$ cat config.mk
export PLATFORM = asap7
export DESIGN_NAME = imem_program_loader
export DESIGN_NICKNAME = d
export VERILOG_FILES = /design/src/rtl/mips_isa_pkg.sv /design/src/rtl/mips_instr_encode.sv /design/src/rtl/imem_program_loader.sv
export SDC_FILE = /design/constraint.sdc
export NUM_CORES = 1
export LEC_CHECK = 0
export ABC_AREA = 1
export BUFFER_PORTS_ARGS = -buffer_cell BUFx2_ASAP7_75t_R
export CAP_MARGIN = 5
export CORE_ASPECT_RATIO = 1.4
export CORE_UTILIZATION = 48
export CORNER = BC
export CTS_CLUSTER_DIAMETER = 20
export CTS_CLUSTER_SIZE = 28
export DETAILED_ROUTE_END_ITERATION = 10
export HOLD_SLACK_MARGIN = 8.0
export PLACE_DENSITY = 0.8
export SYNTH_ARGS = -nofsm -noshare
export SYNTH_HDL_FRONTEND = slang
export SYNTH_SLANG_ARGS = --single-unit
$ cat constraint.sdc
# times in ps, capacitances in fF
create_clock -name clk -period 190 [get_ports clk]
set_clock_uncertainty 15 [all_clocks]
set_input_delay 38 -clock clk [delete_from_list [all_inputs] [get_ports clk]]
set_output_delay 38 -clock clk [all_outputs]
set_load 1 [all_outputs]
$ cat src/rtl/mips_isa_pkg.sv
// MIPS subset shared by the program loader and the CPU control logic:
// loader request kinds, primary opcodes and R-type function codes.
package mips_isa_pkg;

    localparam logic [3:0] KIND_ADD  = 4'd0;
    localparam logic [3:0] KIND_SUB  = 4'd1;
    localparam logic [3:0] KIND_AND  = 4'd2;
    localparam logic [3:0] KIND_OR   = 4'd3;
    localparam logic [3:0] KIND_SLT  = 4'd4;
    localparam logic [3:0] KIND_ADDI = 4'd5;
    localparam logic [3:0] KIND_ANDI = 4'd6;
    localparam logic [3:0] KIND_ORI  = 4'd7;
    localparam logic [3:0] KIND_SLTI = 4'd8;
    localparam logic [3:0] KIND_SW   = 4'd9;
    localparam logic [3:0] KIND_LW   = 4'd10;
    localparam logic [3:0] KIND_J    = 4'd11;

    localparam logic [5:0] OP_RTYPE = 6'h00;
    localparam logic [5:0] OP_ADDI  = 6'h08;
    localparam logic [5:0] OP_ANDI  = 6'h0C;
    localparam logic [5:0] OP_ORI   = 6'h0D;
    localparam logic [5:0] OP_SLTI  = 6'h0A;
    localparam logic [5:0] OP_SW    = 6'h2B;
    localparam logic [5:0] OP_LW    = 6'h23;
    localparam logic [5:0] OP_J     = 6'h02;

    localparam logic [5:0] FN_ADD = 6'h20;
    localparam logic [5:0] FN_SUB = 6'h22;
    localparam logic [5:0] FN_AND = 6'h24;
    localparam logic [5:0] FN_OR  = 6'h25;
    localparam logic [5:0] FN_SLT = 6'h2A;

    function automatic logic [31:0] r_word(input logic [4:0] rs, input logic [4:0] rt,
                                           input logic [4:0] rd, input logic [5:0] fn);
        return {OP_RTYPE, rs, rt, rd, 5'd0, fn};
    endfunction

    function automatic logic [31:0] i_word(input logic [5:0] op, input logic [4:0] rs,
                                           input logic [4:0] rt, input logic [15:0] imm);
        return {op, rs, rt, imm};
    endfunction

endpackage

$ cat src/rtl/mips_instr_encode.sv
// Combinational encoder: request kind plus fields -> 32-bit MIPS word.
// Kind 11 (J) is legal only when IMEM_LOADER_JUMP_EN is defined.
module mips_instr_encode
    import mips_isa_pkg::*;
(
    input  logic [3:0]  kind,
    input  logic [4:0]  rs,
    input  logic [4:0]  rt,
    input  logic [4:0]  rd,
    input  logic [15:0] imm,
    output logic [31:0] word,
    output logic        illegal
);

    always_comb begin
        word    = '0;
        illegal = 1'b0;
        case (kind)
            KIND_ADD:  word = r_word(rs, rt, rd, FN_ADD);
            KIND_SUB:  word = r_word(rs, rt, rd, FN_SUB);
            KIND_AND:  word = r_word(rs, rt, rd, FN_AND);
            KIND_OR:   word = r_word(rs, rt, rd, FN_OR);
            KIND_SLT:  word = r_word(rs, rt, rd, FN_SLT);
            KIND_ADDI: word = i_word(OP_ADDI, rs, rt, imm);
            KIND_ANDI: word = i_word(OP_ANDI, rs, rt, imm);
            KIND_ORI:  word = i_word(OP_ORI, rs, rt, imm);
            KIND_SLTI: word = i_word(OP_SLTI, rs, rt, imm);
            KIND_SW:   word = i_word(OP_SW, rs, rt, imm);
            KIND_LW:   word = i_word(OP_LW, rs, rt, imm);
`ifdef IMEM_LOADER_JUMP_EN
            // 26-bit jump target is simply rs:rt:imm packed together
            KIND_J:    word = {OP_J, rs, rt, imm};
`endif
            default:   illegal = 1'b1;
        endcase
    end

endmodule

$ cat src/rtl/imem_program_loader.sv
// Encodes symbolic instruction requests and writes them sequentially into
// instruction memory, holding the CPU until the load completes.
// Optional jump support: define IMEM_LOADER_JUMP_EN.
//
// state   | meaning
// S_IDLE  | ready for the next request
// S_WRITE | one-cycle memory write of the accepted word
// S_DONE  | program loaded, CPU released (sticky)
// S_ERR   | illegal kind or memory full without last (sticky)
module imem_program_loader
    import mips_isa_pkg::*;
#(
    parameter int ADDR_W = 6
) (
    input  logic              clk,
    input  logic              rst_n,
    input  logic              in_valid,
    output logic              in_ready,
    input  logic [3:0]        in_kind,
    input  logic [4:0]        in_rs,
    input  logic [4:0]        in_rt,
    input  logic [4:0]        in_rd,
    input  logic [15:0]       in_imm,
    input  logic              in_last,
    output logic              imem_we,
    output logic [ADDR_W-1:0] imem_addr,
    output logic [31:0]       imem_wdata,
    output logic [ADDR_W:0]   word_count,
    output logic              busy,
    output logic              done,
    output logic              err,
    output logic              cpu_hold
);

    localparam int DEPTH = 2 ** ADDR_W;
    localparam logic [ADDR_W:0] CNT_LAST = (ADDR_W + 1)'(DEPTH - 1);

    typedef enum logic [1:0] {S_IDLE, S_WRITE, S_DONE, S_ERR} state_e;

    state_e          state;
    state_e          state_nxt;
    logic [ADDR_W:0] cnt;
    logic            last_q;
    logic [31:0]     enc_word;
    logic            enc_illegal;
    logic            accept;

    mips_instr_encode u_encode (
        .kind    (in_kind),
        .rs      (in_rs),
        .rt      (in_rt),
        .rd      (in_rd),
        .imm     (in_imm),
        .word    (enc_word),
        .illegal (enc_illegal)
    );

    assign accept = in_valid && in_ready;

    always_ff @(posedge clk) begin
        if (!rst_n) state <= S_IDLE;
        else        state <= state_nxt;
    end

    always_comb begin
        state_nxt = state;
        case (state)
            S_IDLE:  if (accept) state_nxt = enc_illegal ? S_ERR : S_WRITE;
            S_WRITE: begin
                if (last_q)               state_nxt = S_DONE;
                else if (cnt == CNT_LAST) state_nxt = S_ERR;
                else                      state_nxt = S_IDLE;
            end
            S_DONE:  state_nxt = S_DONE;
            S_ERR:   state_nxt = S_ERR;
            default: state_nxt = S_IDLE;
        endcase
    end

    always_comb begin
        in_ready = (state == S_IDLE);
        busy     = (state == S_WRITE);
        done     = (state == S_DONE);
        err      = (state == S_ERR);
        cpu_hold = (state != S_DONE);
    end

    // Write strobe, address and data are loaded on the accepting edge so they
    // line up exactly with the WRITE state.
    always_ff @(posedge clk) begin
        if (!rst_n) begin
            imem_we    <= 1'b0;
            imem_addr  <= '0;
            imem_wdata <= '0;
            last_q     <= 1'b0;
            cnt        <= '0;
        end else begin
            imem_we <= accept && !enc_illegal;
            if (accept && !enc_illegal) begin
                imem_addr  <= cnt[ADDR_W-1:0];
                imem_wdata <= enc_word;
                last_q     <= in_last;
            end
            if (state == S_WRITE) cnt <= cnt + 1'b1;
        end
    end

    assign word_count = cnt;

endmodule

Word level (Yosys, flattened, before mapping)
Cells that the tools add are included.

Bits of input ports: 39. Output and inout port bits: 51. Logic and storage cells: 34. Register bits after elaboration: 49.

Reduce and logical (&&, ||, !) cells: 5. Equality and inequality tests: 16. Add/subtract/negate cells: 1. Multiplexer cells: 6.

Operator list (count): $pmux W32 S11 (1); $eq A4 B3 Y1 const B (4); $eq A4 B4 Y1 const B (3); $reduce_or A11 Y1 (1); $eq A4 B2 Y1 const B (2); $mux W2 (4); $pmux W2 S4 (1); $add A7 B1 Y7 const B (1); $eq A7 B6 Y1 const B (1); $eq A2 B2 Y1 const B (2); $eq A4 B1 Y1 const B (1); $logic_not A4 Y1 (1); $eq A2 B1 Y1 const B (1); $logic_and A1 B1 Y1 (2); $logic_not A2 Y1 (1); $ne A2 B1 Y1 const B (1); $ne A2 B2 Y1 const B (1).

Longest topological paths before layout
Gate-level depths: netlist of the first run.

Depth in word-level cells: 5. Depth in mapped cells: 8.

Modules after synthesis
A second synthesis of the first run with hierarchy kept.

Cell total of the unflattened synthesis: 362. Area, all modules: 42.078 sq um.

Modules (own cells, without submodules): imem_program_loader (area each 34.088 sq um, cells each 275, instances 1, seq. area each 14.288 sq um); mips_instr_encode (area each 7.990 sq um, cells each 87, instances 1, seq. area each 0.000 sq um).

Least setup slack after synthesis of the first run
Ideal clock, no wire load.

Path kind: register to register. From: register state[0]. To: register imem_addr[4]. Period minus slack after synthesis: 182.8 ps. Stages on the path, launching flop included: 8. Arrival time: 152.4 ps. Path slack: 7.2 ps. Cells stage by stage: DFFHQNx1 NAND2x2 NOR2x2 NAND2x2 BUFx6f BUFx12f NOR2x1 NOR2x2.

Word-level cells in the longest chain between the ends: 3.

RTL lines: from (decl) (line imem_program_loader.sv:40) `state_e state;`; from (signal assigned) (line imem_program_loader.sv:62) `else state <= state_nxt;`; $logic_not A2 Y1 (line imem_program_loader.sv:81) `in_ready = (state == S_IDLE);`; $logic_and A1 B1 Y1 (line imem_program_loader.sv:58) `assign accept = in_valid && in_ready;`; $logic_and A1 B1 Y1 (line imem_program_loader.sv:99) `if (accept && !enc_illegal) begin`; to (signal assigned) (line imem_program_loader.sv:100) `imem_addr <= cnt[ADDR_W-1:0];`; to (decl) (line imem_program_loader.sv:26) `output logic [ADDR_W-1:0] imem_addr,`.

No other way between the ends. A chain may end at the register's enable or synchronous reset.

Worst setup path in the final report of the first run
From: register state[1]. To: output err.

Word-level cells in the longest chain between the ends: 1.

RTL lines: $eq A2 B2 Y1 (line imem_program_loader.sv:84) `err = (state == S_ERR);`; to (decl) (line imem_program_loader.sv:31) `output logic err,`.

No other way between the ends.

==> results of run 1 <==
## worst max-delay path, cell delays in order (launching register included)
cell and delay (ps):
DFFHQNx2 56, BUFx6f 19, NOR2x1 10, BUFx2 16
## synth_stat cells
library cell   n
INVx1         62
BUFx2          4
OAI22x1        1
OAI21x1       49
NAND2x1       25
BUFx12f        1
AND3x1         4
NOR3x1         2
INVx2          2
AO21x1         5
DFFHQNx1      48
AOI211x1       1
NAND2x2        3
AND4x1         1
NOR2x2         7
BUFx6f         4
OA21x2         7
BUFx4f         1
NOR2x1        89
OR4x1          1
AOI22x1        1
TIELOx1        1
BUFx3          7
AND2x2         1
AOI21x1        8
## state kept, by name (all words and copies together), names as in the netlist
name,cells
imem_wdata,31
state,2
last_q,1
imem_addr,6
imem_we,1
word_count,7
## repair_timing
action	in CTS	in global routing
hold buffers	43	0
setup buffers	4	7
hold endpoints to repair	27	0
pin swaps	2	9
endpoints found under the setup margin	5	36
cloned	0	3
gates resized for setup	10	23
## layout make-up
cell class | count | area (um2) | area share
sequential | 48 | 14.0 | 0.255
clock buffer | 8 | 0.627 | 0.0114
tap | 78 | 2.27 | 0.0415
tie | 1 | 0.0437 | 0.000797
multi-input combinational | 205 | 21.2 | 0.387
timing repair buffer | 165 | 13.8 | 0.251
inverter | 64 | 2.89 | 0.0526
## kinds of logic after synthesis
kind of cell	share of synthesized area
and+or+nand+nor	0.315
buffers and inverters	0.119
AOI/OAI and AO/OA	0.210
DFF	0.355
other	0.00111
## metal layers
layer / global-route usage / wire length [um] / vias up
M7: 0 / 0 / -
M6: 0 / 0 / 2
M5: 0.0348 / 47 / 2
M4: 0.0344 / 67 / 57
M3: 0.182 / 425 / 140
M2: 0.146 / 262 / 1590
M1: - / - / 1316
## worst paths after layout
check	slack, ps	end	from	cells after the start
setup reg to reg	-4	imem_wdata[10]	state[0]	9
hold / removal	10	imem_wdata[31]	rst_n	3
hold reg to reg	26	word_count[1]	word_count[1]	1
setup / recovery	-6	err	state[1]	3
## where the power goes
part           internal, mW  switching (mW)
Combinational         0.200           0.225
Sequential            0.442          0.0147
Clock                0.0618           0.120
Total                 0.704           0.359
## through the flow
step                utilization  area [um2]  worst slack, ps  TNS (ps)  power, mW
floorplan                     -        39.4             7.19         0      0.722
global placement          0.603        48.3             3.08         0      0.808
detailed placement        0.603        48.3           -0.196    -0.196      0.813
CTS                       0.657        52.7            -7.45     -21.5       1.02
global route              0.684        54.9            -13.1      -217       1.10
finish                    0.684        54.9            -6.12     -34.5       1.06
==> out/metrics.cfg, run 1 <==
[status]
status = finished, violations left
violations = negative setup slack

[clock_tree]
htreeDepth = 2
clock_sinks = 48
clockBufferDepth = 2
clk_latency_ps = 41
root_buffer = BUFx2
tritoncts = built
clkTransAtPathRegs_ps = 30
cts_buffers = 5

[cells_and_area]
drive_above_1_share = 0.424
fillers = 439
layout.cells.most_common = BUFx2
mostFrequentLayoutCells = BUFx2 (134), NOR2x1 (79), INVx1 (58)
area_delta_synth_final_pct = 39.3
finalNonFillerCells = 569
nets = 529
num_antenna_cells = 0

[place]
hpwl_um = 600
gp_congestion = 0.529
port_buffers = 88
dp_cells = 504

[logic_synthesis]
syn-num-nets = 374
synth_cell_type_count = 25
synth.largest_area_cell = DFFHQNx1
yosysWarnings = 1
synth_cells = 335
synth_top_cell_area_share = 0.355
netlist_area_um2 = 39.4
synth_area_leaders = DFFHQNx1 (36%), NOR2x1 (20%), OAI21x1 (15%)
ys_seq_elements = 48
syn_avg_cell_area_um2 = 0.118
yosysSeqAreaShare = 0.355

[sta]
rsz0062_at_grt = true
fin_ws_ps = -6.12
worst_pin_slew_ps = 73.6
fin_crit_sh = 1.03
max_slew_margin = 0.770
holdWs_ps = 10.2
finalHoldViolCount = 0
timing.fmax_ghz = 5.10
setup_viol = 18
slew_viol_final = 0
min_period_ps = 196

[route]
drt_iter0_markers = 34
drc = 0
drt_wl_total_um = 802
vias = 3107
routedWlPerCell_um = 1.41
drtPass1Iterations = 3
ant_nets = 0
viasPerCell = 5.46

[power]
peakVddDrop_mv = 4.78
p_leak_nw = 33.3
powerDensity_mw_per_mm2 = 19400

[die]
die_y_um = 12.7
core_area_um2 = 80.2
fp.dieW_um = 9.66
fp.dieArea_um2 = 123
num_rows = 39
start_util = 0.491
io_pins = 90

[global_route]
grt_start_max_net_pins = 24
grt_pass1_wl_um = 1300
grt_usage = 0.0819
grt_overflow = 0
grt_pass1_vias = 3190

[setup_path]
crit_path_end_kind = primary output
cp_data_arrival_time_ps = 143
critical_path_class = reg -> out
cp_max_fo = 4
crit_required_ps = 137
worst_setup_path_start_kind = flip-flop

[flow_run]
cap_violations = 0

[hold_path]
worstHoldPathType = in -> reg

(Power assumes the default switching activity.)
==> run 2, diff against run 1 <==
--- a/config.mk
+++ b/config.mk
@@ -9,13 +9,15 @@
 export BUFFER_PORTS_ARGS = -buffer_cell BUFx2_ASAP7_75t_R
 export CAP_MARGIN = 5
 export CORE_ASPECT_RATIO = 1.4
-export CORE_UTILIZATION = 48
+export CORE_UTILIZATION = 49
 export CORNER = BC
 export CTS_CLUSTER_DIAMETER = 20
 export CTS_CLUSTER_SIZE = 28
 export DETAILED_ROUTE_END_ITERATION = 10
 export HOLD_SLACK_MARGIN = 8.0
-export PLACE_DENSITY = 0.8
+export PLACE_DENSITY = 0.81
 export SYNTH_ARGS = -nofsm -noshare
 export SYNTH_HDL_FRONTEND = slang
+export SYNTH_HIERARCHICAL = 1
+export SYNTH_MINIMUM_KEEP_SIZE = 0
 export SYNTH_SLANG_ARGS = --single-unit
==> run 2 against run 1 <==
Effect of this change:
- the run still ends with negative setup slack unresolved
- synthesized cell count is 8.1% higher
- combinational power rose by 3%
- cell area is 1.9% higher
- sequential cell count up 1
- largest power group unchanged
==> out/metrics.cfg, run 2 <==
[cells_and_area]
layout.cells.most_common = BUFx2
regMostFlops = imem_wdata
mostFrequentLayoutCells = BUFx2 (122), INVx1 (67), NOR2x1 (54)
drive_above_1_share = 0.466
num_antenna_cells = 0
fillers = 437
multiInputGateArea_um2 = 22.3
finalNonFillerCells = 589
area_delta_synth_final_pct = 32.9
ff_latch_area_um2 = 14.3
largest_reg_flops = 32
nets = 547

[power]
comb_power_share = 0.368
power_frac_seq = 0.404
clkPwrFrac = 0.227
sw_frac_of_total = 0.309
peakVddDrop_mv = 6.35
p_leak_nw = 34.5
p_sw_mw = 0.366
p_int_mw = 0.818
powerDensity_mw_per_mm2 = 21200

[sta]
holdWs_ps = 7.70
timing.fmax_ghz = 5.10
setup_viol = 3
fin_crit_sh = 1.03
worst_pin_slew_ps = 46.7
slew_viol_final = 0
min_period_ps = 196
max_slew_margin = 0.854
rsz0062_at_grt = true
finalHoldViolCount = 0
setup-tns-final_ps = -15.2
fin_ws_ps = -6.13

[setup_path]
cp_slowest_stage_delay_ps = 42
critical_path_class = reg -> out
worst_setup_path_start_kind = flip-flop
cp_slowest_cell = DFFHQNx1
cp_max_fo = 5
worstPathCellList = BUFx3 > INVx1 > NOR2x2 > BUFx2
cp_data_arrival_time_ps = 143
crit_required_ps = 137
crit_path_end_kind = primary output

[die]
fp.dieW_um = 9.83
io_pins = 90
start_util = 0.501
num_rows = 40
core_area_um2 = 84.0
die_y_um = 13.0
fp.dieArea_um2 = 127

[route]
vias = 3174
m3_length_um = 434
routedWlPerCell_um = 1.40
drt_wl_total_um = 827
wl_m4_um = 57
drt_iter0_markers = 24
drt-m2-wl_um = 278
drtPass1Iterations = 4
drc = 0
ant_nets = 0
viasPerCell = 5.39

[place]
dp_cells = 535
gp_congestion = 0.562
port_buffers = 89
hpwl_um = 622

[logic_synthesis]
synth_top_cell_area_share = 0.340
synth.largest_area_cell = DFFHQNx1
yosysWarnings = 33
syn_avg_cell_area_um2 = 0.116
synth_cells = 362
ys_seq_elements = 49
async_flop_share = 0
synth_area_leaders = DFFHQNx1 (34%), OAI21x1 (15%), NOR2x1 (12%)
synth.most_common_cell = INVx1
syn-num-nets = 401
synthTopCellsByCount = INVx1 (69), NOR2x1 (57), OAI21x1 (53)
synth_cell_type_count = 26
yosysSeqAreaShare = 0.340
synth_ff_type = DFFHQNx1
netlist_area_um2 = 42.1

[status]
status = finished, violations left
violations = negative setup slack

[clock_tree]
htreeDepth = 2
clock_sinks = 49
clkTransAtPathRegs_ps = 21
clk_latency_ps = 44
root_buffer = BUFx4
cts_buffers = 5
tritoncts = built
clockBufferDepth = 2

[global_route]
grt_pass1_vias = 3278
grt_pass1_wl_um = 1380
grt_start_max_net_pins = 25
grt_overflow = 0
grt_usage = 0.0823

[flow_run]
cap_violations = 0

[hold_path]
worstHoldPathType = in -> reg

## run 2: changes by cell type in the layout (fill, tap and decap cells not counted), sizes merged, moves of 7 or more
cell,before,now
BUF,173,166
INV,64,74
AND2,1,42
AOI21,8,15
NOR2,96,61
## run 2: power groups by stage
stage	sequential [mW]	clock [mW]	combinational (mW)
floorplan	0.491	0	0.303
finish	0.479	0.269	0.436
CTS	0.479	0.271	0.421
global route	0.481	0.283	0.457
global placement	0.495	0	0.384
detailed placement	0.495	0	0.389
## run 2: cell families after synthesis
group                  count (synthesis)  synth area share
other                                  1           0.00104
flip-flops                            49             0.340
AND/OR/NAND/NOR                      141             0.309
AO/OA/AOI/OAI                         78             0.215
buffers and inverters                 93             0.135
## run 2: area by class of cell
type | count | share of cell area
Inverter | 74 | 0.0618
Clock buffer | 8 | 0.0188
Multi-Input combinational cell | 219 | 0.399
Tap cell | 80 | 0.0417
Tie cell | 1 | 0.000782
Sequential cell | 49 | 0.256
Timing Repair Buffer | 158 | 0.222
## run 2: final timing paths
kind | cells after the start | endpoint | startpoint | slack [ps]
worst min-delay path | 5 | imem_wdata[12] | in_rd[1] | 8
worst max-delay path | 4 | busy | state[1] | -6
worst max register to register | 8 | imem_wdata[4] | state[1] | 2
worst min register to register | 1 | word_count[5] | word_count[5] | 25
## run 2: stage by stage
step	power [mW]	area (um2)	setup slack (ps)	util
floorplan	0.794	42.3	-25.2	-
global placement	0.879	51.1	-29.5	0.608
detailed placement	0.883	51.1	-34.8	0.608
CTS	1.17	55.2	-12.0	0.657
global route	1.22	55.9	-9.60	0.666
finish	1.18	55.9	-6.13	0.666
## run 2: critical path: cells and delay by family, from the launching register on
family / cells / cell delay (ps)
buffers and inverters: 3 / 47
flip-flops: 1 / 42
AND/OR/NAND/NOR: 1 / 9
## run 2: repair_timing
action | 4_1_cts | 5_1_grt
hold buffers | 35 | 0
pin swaps | 0 | 1
hold endpoints to repair | 33 | 0
resized for setup | 7 | 3
setup endpoints to repair | 5 | 6
setup buffers | 3 | 8
## run 2: metal layers
layer | share of wire | up-vias | track usage
M7 | 0.0012 | - | 0
M6 | 0 | 2 | 0
M5 | 0.067 | 2 | 0.0358
M4 | 0.069 | 61 | 0.0309
M3 | 0.52 | 143 | 0.183
M2 | 0.34 | 1600 | 0.150
M1 | - | 1366 | -
==> run 3, diff against run 2 <==
--- a/config.mk
+++ b/config.mk
@@ -21,3 +21,4 @@
 export SYNTH_HIERARCHICAL = 1
 export SYNTH_MINIMUM_KEEP_SIZE = 0
 export SYNTH_SLANG_ARGS = --single-unit
+export TNS_END_PERCENT = 5
==> run 3 against run 2 <==
Effect of this change:
- the flow still finishes with violations (negative setup slack)
- critical path depth decreased by 1
- power decreased by 3.7%
- worst hold slack improved by 5.0 ps
==> out/metrics.cfg, run 3 (synthesis results as in run 2) <==
[status]
status = finished, violations left
violations = negative setup slack

[cells_and_area]
drive_above_1_share = 0.467
mostFrequentLayoutCells = BUFx2 (121), INVx1 (66), OAI21x1 (53), NOR2x1 (53), DFFHQNx1 (48)
regMostFlops = imem_wdata
num_antenna_cells = 0
stdcell_area_um2 = 55.7
area_delta_synth_final_pct = 32.4
nets = 545
largest_reg_flops = 32
layout.cells.most_common = BUFx2
fin_util = 0.663
finalNonFillerCells = 587

[global_route]
grt_usage = 0.0813
grt_overflow = 0
grt_pass1_vias = 3263
grt_start_max_net_pins = 29
grt_pass1_wl_um = 1370

[die]
core_area_um2 = 84.0
fp.dieW_um = 9.83
start_util = 0.501
num_rows = 40
fp.dieArea_um2 = 127
io_pins = 90
die_y_um = 13.0

[sta]
holdWs_ps = 12.7
worst_pin_slew_ps = 50.8
finalHoldViolCount = 0
fin_ws_ps = -3.56
slew_viol_final = 0
setup_viol = 4
fin_crit_sh = 1.02
timing.fmax_ghz = 5.17
setup-tns-final_ps = -10.4
rsz0062_at_grt = true
max_slew_margin = 0.841
min_period_ps = 194

[clock_tree]
clk_latency_ps = 45
tritoncts = built
root_buffer = BUFx4
clockBufferDepth = 2
clkTransAtPathRegs_ps = 23
htreeDepth = 2
clock_sinks = 49
cts_buffers = 5

[setup_path]
crit_family = flip-flops
worst_setup_path_start_kind = flip-flop
cp_num_buf_inv = 2
cp_max_fo = 3
crit_path_end_kind = primary output
cp_slowest_stage_delay_ps = 54
cp_slowest_cell = DFFHQNx2
critical_path_class = reg -> out
worstPathCellList = BUFx6f > NOR2x2 > BUFx3
crit_required_ps = 137
cp_data_arrival_time_ps = 141

[route]
drtPass1Iterations = 3
drt_iter0_markers = 43
ant_nets = 0
drc = 0
viasPerCell = 5.31
vias = 3119
drt_wl_total_um = 811
routedWlPerCell_um = 1.38

[power]
powerDensity_mw_per_mm2 = 20500
peakVddDrop_mv = 5.51
total_power_mw = 1.14
p_leak_nw = 34.2

[place]
dp_cells = 534
pre_cts_ws_ps = -33.0
gp_congestion = 0.551
port_buffers = 89
hpwl_um = 607
place_area_um2 = 51.0

[hold_path]
worstHoldPathType = in -> reg

[flow_run]
cap_violations = 0

[run 3: metal layers]
metal  vias up  wire length, um  track usage
M4          59               54       0.0309
M5           0               57       0.0355
M3         129              417        0.175
M2        1569              281        0.155
M1        1362                -            -
M7           -                0            0
M6           0                0            0
[run 3: what timing repair did]
item                                   4_1_cts  5_1_grt
setup endpoints to repair                    5       18
cloned                                       0        0
setup buffers                                6        2
pin swaps                                    2        1
gates resized for setup                      9        7
endpoints found under the hold margin       29        0
hold buffers                                37        0
[run 3: tightest hold or removal path, delay by kind of cell]
family / cells / cell delay (ps)
AO/OA/AOI/OAI: 1 / 8
buffers and inverters: 3 / 35
AND/OR/NAND/NOR: 1 / 6
[run 3: cell type report]
type,count,area (um2)
clock buffer,6,0.627
clock inverter,2,0.219
fill,441,28.3
inverter,74,3.48
multi-input combinational,219,22.4
sequential,49,14.3
tap,80,2.33
tie,1,0.0437
timing repair buffer,156,12.3
[run 3: where the power goes]
group	leakage, nW	switching, mW	internal (mW)
combinational	25.6	0.211	0.224
clock	0.647	0.140	0.0860
sequential	8.03	0.0257	0.453
total	34.2	0.377	0.764
[run 3: worst paths after layout]
kind,startpoint,end,slack [ps],depth (start not counted)
worst min register to register,word_count[3],word_count[3],25,1
worst max register to register,state[1],imem_wdata[1],1,8
worst max-delay path,state[0],busy,-4,3
worst min-delay path,in_last,last_q,13,5
